===== src/rtl/fifo_array_skew_reader.sv =====
// Read-side controller for the FIFO array. Lane read enables follow a diagonal
// wavefront; any empty flag on an active lane stalls the entire wavefront.
module fifo_array_skew_reader #(
  parameter int unsigned data_size  = 8,
  parameter int unsigned array_size = 9,
  parameter int unsigned log_len    = 12
) (
  input  logic                            clk,
  input  logic                            reset,
  input  logic                            start,
  input  logic [log_len-1:0]              len,
  input  logic [array_size-1:0]           empty,
  input  logic [data_size*array_size-1:0] fifo_data,
  output logic [array_size-1:0]           r_en,
  output logic [data_size*array_size-1:0] data_out,
  output logic [array_size-1:0]           data_valid,
  output logic                            busy,
  output logic                            done
);

  localparam int unsigned TW = log_len + $clog2(array_size) + 1;

  typedef enum logic [1:0] {
    S_IDLE  = 2'd0,
    S_RUN   = 2'd1,
    S_FLUSH = 2'd2,
    S_DONE  = 2'd3
  } state_t;

  state_t                r_state;
  state_t                w_state_nxt;
  logic [TW-1:0]         r_t;
  logic [TW-1:0]         w_t_nxt;
  logic [log_len-1:0]    r_len_q;
  logic [log_len-1:0]    w_len_nxt;
  logic                  r_flush;
  logic                  w_flush_nxt;
  logic                  r_busy;
  logic                  r_done;
  logic [array_size-1:0] r_rd_d;
  logic [array_size-1:0] w_active;
  logic                  w_stall;
  logic                  w_last;

  // Lane i is inside its read window when i <= t < i + len_q
  always_comb begin
    w_active = '0;
    for (int i = 0; i < int'(array_size); i++) begin
      w_active[i] = (r_t >= TW'(i)) && (r_t < (TW'(i) + TW'(r_len_q)));
    end
  end

  assign w_stall = |(w_active & empty);
  assign w_last  = (r_t == (TW'(r_len_q) + TW'(array_size) - TW'(2)));

  always_comb begin
    r_en = '0;
    if ((r_state == S_RUN) && !w_stall) begin
      r_en = w_active;
    end
  end

  // Next-state logic
  always_comb begin
    w_state_nxt = r_state;
    w_t_nxt     = r_t;
    w_len_nxt   = r_len_q;
    w_flush_nxt = r_flush;
    case (r_state)
      S_IDLE: begin
        if (start) begin
          w_len_nxt   = len;
          w_t_nxt     = '0;
          w_state_nxt = (len == '0) ? S_DONE : S_RUN;
        end
      end
      S_RUN: begin
        if (!w_stall) begin
          w_t_nxt = r_t + TW'(1);
          if (w_last) begin
            w_state_nxt = S_FLUSH;
            w_flush_nxt = 1'b0;
          end
        end
      end
      S_FLUSH: begin
        w_flush_nxt = 1'b1;
        if (r_flush) begin
          w_state_nxt = S_DONE;
        end
      end
      S_DONE: begin
        w_state_nxt = S_IDLE;
      end
      default: begin
        w_state_nxt = S_IDLE;
      end
    endcase
  end

  always_ff @(posedge clk or posedge reset) begin
    if (reset) begin
      r_state <= S_IDLE;
      r_t     <= '0;
      r_len_q <= '0;
      r_flush <= 1'b0;
      r_busy  <= 1'b0;
      r_done  <= 1'b0;
    end else begin
      r_state <= w_state_nxt;
      r_t     <= w_t_nxt;
      r_len_q <= w_len_nxt;
      r_flush <= w_flush_nxt;
      r_busy  <= (w_state_nxt == S_RUN) || (w_state_nxt == S_FLUSH);
      r_done  <= (w_state_nxt == S_DONE);
    end
  end

  assign busy = r_busy;
  assign done = r_done;

  // FIFO data lands one cycle after r_en; capture it one stage later
  always_ff @(posedge clk or posedge reset) begin
    if (reset) begin
      r_rd_d     <= '0;
      data_valid <= '0;
      data_out   <= '0;
    end else begin
      r_rd_d     <= r_en;
      data_valid <= r_rd_d;
      for (int i = 0; i < int'(array_size); i++) begin
        if (r_rd_d[i]) begin
          data_out[i*int'(data_size) +: data_size] <= fifo_data[i*int'(data_size) +: data_size];
        end
      end
    end
  end

endmodule

===== config.mk =====
export PLATFORM = asap7
export DESIGN_NAME = fifo_array_skew_reader
export DESIGN_NICKNAME = d
export VERILOG_FILES = /design/src/rtl/fifo_array_skew_reader.sv
export SDC_FILE = /design/constraint.sdc
export NUM_CORES = 1
export LEC_CHECK = 0
export ABC_AREA = 1
export BUFFER_PORTS_ARGS = -buffer_cell BUFx2_ASAP7_75t_R
export CORE_ASPECT_RATIO = 0.7
export CORE_MARGIN = 0.75
export CORE_UTILIZATION = 35
export CORNER = BC
export CTS_BUF_LIST = BUFx16f_ASAP7_75t_R
export CTS_CLUSTER_DIAMETER = 15
export DETAILED_ROUTE_END_ITERATION = 10
export GPL_TIMING_DRIVEN = 0
export PLACE_DENSITY_LB_ADDON = 0.25
export RECOVER_POWER = 50
export SYNTH_ARGS = -nofsm -noshare
export SYNTH_HDL_FRONTEND = slang
export SYNTH_SLANG_ARGS = --single-unit

===== constraint.sdc =====
# times in ps, capacitances in fF
create_clock -name clk -period 502 [get_ports clk]
set_input_delay 0 -clock clk [delete_from_list [all_inputs] [get_ports clk]]
set_output_delay 0 -clock clk [all_outputs]
set_load 1 [all_outputs]

==> results of run 1 <==
## state kept, by name, indices dropped and copies added, names as in the netlist
name,flops
data_out,72
r_t,17
r_len_q,12
data_valid,9
r_rd_d,9
r_state,2
busy,1
done,1
r_flush,1
## layout by cell type (no fill, tap or decap), types with 16 or more instances in the layout
cell type and n:
TIEHIx1 124, BUFx16f 17, OA21x2 17, NAND2x1 127, INVx1 176, AND2x2 30, NAND3x1 24, OAI21x1 69
XOR2x2 67, AOI21x1 60, DFFASRHQNx1 124, BUFx2 566, OAI22x1 16, AND3x1 22, NOR2x1 196, AO21x1 117
## cell type report
cell class / instances / area (um^2) / share of cell area, %
Multi-Input combinational cell: 824 / 87.7 / 43.1
Sequential cell: 124 / 47.0 / 23.1
Timing Repair Buffer: 527 / 38.4 / 18.9
Inverter: 182 / 8.05 / 3.96
Clock buffer: 17 / 5.45 / 2.68
Tie cell: 124 / 5.42 / 2.67
Buffer: 56 / 4.83 / 2.37
Tap cell: 126 / 3.67 / 1.81
Clock inverter: 15 / 2.78 / 1.37
## worst max-delay path, cell delays in order (launching register included)
cell	delay [ps]
DFFASRHQNx1	53
BUFx6f	24
AOI21x1	44
INVx2	27
OAI21x1	17
NAND2x1	13
XOR2x2	24
NAND2x2	10
INVx1	7
AOI21x1	10
AOI21x1	11
OAI21x1	14
NAND3x1	10
NAND2x1	19
NOR2x2	16
NAND3x2	25
BUFx2	38
NOR2x1	17
BUFx2	19
## logic make-up after synthesis
family / Yosys count / synth area share (%)
AO/OA/AOI/OAI: 291 / 21.1
XOR/XNOR: 74 / 8.06
adder cells (fa/ha/maj): 13 / 1.16
buffers and inverters: 238 / 8.72
flip-flops: 124 / 31.8
other: 1 / 0.0296
AND/OR/NAND/NOR: 446 / 29.1
## path summary, 6_finish.rpt
kind,endpoint,cells after the start
hold / removal,r_state[1],6
setup / recovery,r_en[0],18
setup reg to reg,r_t[7],18
min in group asynchronous,r_t[9],6
max in group asynchronous,r_len_q[7],6
hold reg to reg,r_flush,1
## per-stage QoR
step	util [%]	area [um^2]	setup WS [ps]	power [uW]	hold slack [ps]
finish	48.8	203	38.1	3840	2.09
floorplan	-	153	147	2690	2.30
global route	48.8	203	18.8	3980	0.550
detailed placement	41.0	171	88.1	3080	13.5
CTS	48.8	203	40.6	3830	-2.65
global placement	40.9	170	87.3	3070	13.9
## where the power goes
group	switching [uW]	leakage (uW)	internal (uW)
Combinational	1440	0.0933	1180
Clock	222	0.00677	334
Sequential	117	0.0137	555
Total	1780	0.114	2070
## metal layers
layer / part of all wire, % / GRT usage, % / wire length [um]
M2: 41 / 26.0 / 1700
M3: 45 / 19.4 / 1890
M7: 0 / 0 / 0
M5: 2.6 / 2.32 / 109
M4: 11 / 3.62 / 460
M6: 0 / 0 / 0
==> impl_metrics.ini, run 1 <==
[synthesis]
syn_inst = 1187
synth_seq_cells = 124
synth.most_common_cell = NOR2x1
synthFlopType = DFFASRHQNx1
synth_top_area_share_pct = 31.8
synth_top_area_cell = DFFASRHQNx1
synthTopCellsByCount = NOR2x1 (196), INVx1 (176), NAND2x1 (127), DFFASRHQNx1 (124), AO21x1 (117)
synth_cell_type_count = 38
synthTopCellsByArea = DFFASRHQNx1 (32%), NOR2x1 (12%), NAND2x1 (7.5%), XOR2x2 (7.3%), AO21x1 (6.9%)
synth_warnings = 1
synth_area_um2 = 148
synth_seq_area_share_pct = 31.8
avgSynthCellArea_um2 = 0.124
synthArstFlopShare_pct = 100

[cells_and_area]
fillers = 2031
synthToLayoutAreaGrowth_pct = 37.7
antennaDiodeCount = 0
drive_above_1_share_pct = 41.7
fin_cells = 1995
layout.nets = 1952

[min_path]
min_from = empty[2]
min_path_type = in -> reg

[critical_path]
r2r_slack_ps = 73
crit_required_ps = 502
crit_start = r_len_q[0]
criticalPathCategory = reg -> out
cp-end-kind = output port
setup.worst_path.start_class = flop
critPathMaxFanout = 10
r2r_start = r_len_q[0]
crit_arrival_ps = 464

[sta]
slew_headroom_pct = 31.9
max_clock_freq_mhz = 2160
min_period_ps = 464
max_slew.worst_pin.slew_ps = 218
hold_viol_final = 0
rsz0062_at_grt = false
tns_ps = 0
final_max_slew_viol_count = 0
fin_worst_skew_ps = 13.1
setup_viol = 0
period_share_pct = 92.4

[drt]
drtPass1Iterations = 4
vias = 13200
detail_route.wl_per_cell_um = 2.08
viasPerCell = 6.61
drtIter0Drc = 215
drtAntennaViolNets = 0
drc = 0
wl_mm = 4.16

[clock_tree]
cts_repair_resize_count = 0
cts_root_buf = BUFx16f
cts-buffers-inserted = 17
ctsHoldBuffers = 332
htreeDepth = 4
cts_tree = built
cts_sinks = 124
clkLatencyLatePin_ps = 56
path_clk_slew_ps = 11
cts.path.max_buffers = 2
cts_setup_buffers = 0

[run]
cap_violations = 0

[global_route]
grt_max_degree = 56
overflow = 0
grt_pass1_wl_mm = 6.34
grt_pass1_vias = 12300
track_usage_pct = 10.4

[die]
die_x_um = 26.1
ios = 188
core_um2 = 417
dieArea_um2 = 487
die_h_um = 18.7
row_count = 63
start_util_pct = 35.4

[placement]
portBuffers = 187
dpl.cell_count = 1625
hpwl_mm = 3.05
place_congestion = 0.621

[power_and_ir_drop]
power.leakage_uw = 0.114
pwr_density_cell_nw_per_um2 = 18900
peakVddDrop_v = 0.00531

[outcome]
status = finished clean
No activity file was read; power rests on OpenSTA's default activity.
==> run 2: changes to the inputs <==
--- a/config.mk
+++ b/config.mk
@@ -15,7 +15,6 @@
 export CTS_CLUSTER_DIAMETER = 15
 export DETAILED_ROUTE_END_ITERATION = 10
 export GPL_TIMING_DRIVEN = 0
-export PLACE_DENSITY_LB_ADDON = 0.25
 export RECOVER_POWER = 50
 export SYNTH_ARGS = -nofsm -noshare
 export SYNTH_HDL_FRONTEND = slang
==> run 2 against run 1 <==
  * The flow now finishes with violations (hold timing)
  * Wire length increased by 0.26%
  * Final cell count grew 0.35%
  * Final area decreased by 0.42%
  * Clock skew is 3.1 ps lower
  * Largest cell class unchanged
  * Combinational power barely moved
  * Sequential power barely moved
  * Die area unchanged
  * Clock-buffer cell count did not move
  * Register-to-register slack gained 6 ps
  * Critical endpoint unchanged
  * Critical path type unchanged
  * Clock power down 4.9%
==> impl_metrics.ini, run 2 (synthesis results as in run 1) <==
[drt]
drtPass1Iterations = 4
viasPerCell = 6.56
drc = 0
vias = 13100
detail_route.wl_per_cell_um = 2.08
drtIter0Drc = 214
drtAntennaViolNets = 0
wl_mm = 4.17

[global_route]
overflow = 0
grt_max_degree = 59
grt_pass1_wl_mm = 6.34
grt_pass1_vias = 12300
track_usage_pct = 10.4

[critical_path]
critPathMaxFanout = 10
criticalPathCategory = reg -> out
cp-end-kind = output port
rr_endpoint = r_t[8]
cpMaxStageDelayCell = DFFASRHQNx1
path_cells = BUFx4f, NOR2x2, NAND2x1, NOR2x1, XOR2x2, XOR2x1, NOR2x1, AOI21x1, OAI21x1, AOI21x1, OAI21x1, OAI21x1, BUFx2, NOR2x2, NAND3x2, BUFx2, NOR2x1, BUFx2
r2r_slack_ps = 79
r2r_start = r_len_q[4]
reg2reg_depth = 18
max_stage_delay_ps = 46
crit_arrival_ps = 462
crit_required_ps = 502
setup.worst_path.start_class = flop

[clock_tree]
htreeDepth = 4
cts_tree = built
cts_repair_resize_count = 0
clkLatencyLatePin_ps = 54
cts.path.max_buffers = 2
cts-buffers-inserted = 17
cts_sinks = 124
cts_root_buf = BUFx16f
path_clk_slew_ps = 10

[sta]
tns_ps = 0
hold_viol_final = 1
setup_viol = 0
final.setup.worst_slack_ps = 39.5
max_slew.worst_pin.slew_ps = 223
fin_hold_ws_ps = -0.518
slew_headroom_pct = 30.5
rsz0062_at_grt = false
min_period_ps = 462
period_share_pct = 92.1
final_max_slew_viol_count = 0
max_clock_freq_mhz = 2160
fin_worst_skew_ps = 9.95

[cells_and_area]
drive_above_1_share_pct = 41.9
synthToLayoutAreaGrowth_pct = 37.1
final_core_utilization_pct = 48.6
fillers = 2063
layout_commonest_cell = BUFx2
antennaDiodeCount = 0
layout.nets = 1959
regMostFlops = data_out
fin_cells = 2002
largest_register_ffs = 72
layout_common_cells = BUFx2 (573), NOR2x1 (196), INVx1 (177), NAND2x1 (127)
reg_top3 = data_out x72, r_t x17, r_len_q x12

[power_and_ir_drop]
power.leakage_uw = 0.114
pwr_density_cell_nw_per_um2 = 18800
peakVddDrop_v = 0.00489

[die]
dieArea_um2 = 487
row_count = 63
core_um2 = 417
die_x_um = 26.1
die_h_um = 18.7
start_util_pct = 35.4
ios = 188

[outcome]
violations = hold timing
status = finished, violations left

[min_path]
whs_path_depth = 5
min_path_type = in -> reg
min_delay_worst_endpoint = data_out[70]
min_from = fifo_data[70]

[run]
cap_violations = 0

[placement]
portBuffers = 187
hpwl_mm = 3.04
place_congestion = 0.602
dpl.cell_count = 1625
pre_cts_ws_ps = 88.3
==> run 2: cell count changes in the layout (fill, tap and decap cells not counted) <==
cell / delta
CKINVDCx6p67: -1
INVx2: +1
INVx3: +4
BUFx2: +7
INVx4: +2
INVx1: +1
INVx5: -3
CKINVDCx5p33: -4
==> run 2: layer usage <==
layer	vias to the layer above	wire, um	track usage [%]
M1	4972	-	-
M2	7203	1700	25.8
M3	812	1920	19.7
M4	155	422	3.12
M5	0	126	2.59
M6	0	0	0
M7	-	0	0
==> run 2: stage by stage <==
step | cell area, um^2 | hold WS (ps) | total power, uW
global placement | 170 | 13.9 | 3070
floorplan | 153 | 2.30 | 2690
finish | 203 | -0.518 | 3810
CTS | 202 | -2.60 | 3800
global route | 203 | 0.416 | 3950
detailed placement | 171 | 13.0 | 3080
==> run 2: how the worst max path moves through the flow <==
stage / startpoint / end / slack (ps) / cells after the start
floorplan: r_len_q[6] / r_t[1] / 147 / 17
global placement: r_len_q[0] / r_t[5] / 91 / 18
detailed placement: r_len_q[0] / r_t[7] / 88 / 18
CTS: r_len_q[0] / r_en[0] / 35 / 18
global route: r_len_q[0] / r_en[0] / 20 / 19
finish: r_len_q[4] / r_en[0] / 40 / 18
==> run 2: critical path, delay by kind of cell (launching register included) <==
family	cells	cell delay, ps
and+or+nand+nor	7	142
buffers and inverters	4	98
AOI/OAI and AO/OA	5	62
xor gates and xnor gates	2	52
DFF	1	46
==> run 2: cell type report <==
class | instances | area [um^2] | area share [%]
plain buffers | 56 | 4.83 | 2.38
clock buffers | 17 | 5.45 | 2.69
clock inverters | 15 | 1.41 | 0.698
inverters | 182 | 8.05 | 3.97
multi-input cells | 824 | 87.7 | 43.3
flip-flops and latches | 124 | 47.0 | 23.2
well taps | 126 | 3.67 | 1.81
tie cells | 124 | 5.42 | 2.68
repair buffers | 534 | 38.9 | 19.2
==> run 2: what timing repair did <==
action,CTS,global route
hold buffers,332,13
endpoints found under the hold margin,213,13
setup buffers,0,0
==> run 2: report_power, final <==
| group | total [uW] | switching, uW | internal (uW) | leakage (uW) |
|---|---|---|---|---|
| Sequential | 672 | 117 | 555 | 0.0137 |
| Combinational | 2610 | 1430 | 1180 | 0.0937 |
| Clock | 529 | 202 | 327 | 0.00641 |
| Total | 3810 | 1750 | 2060 | 0.114 |
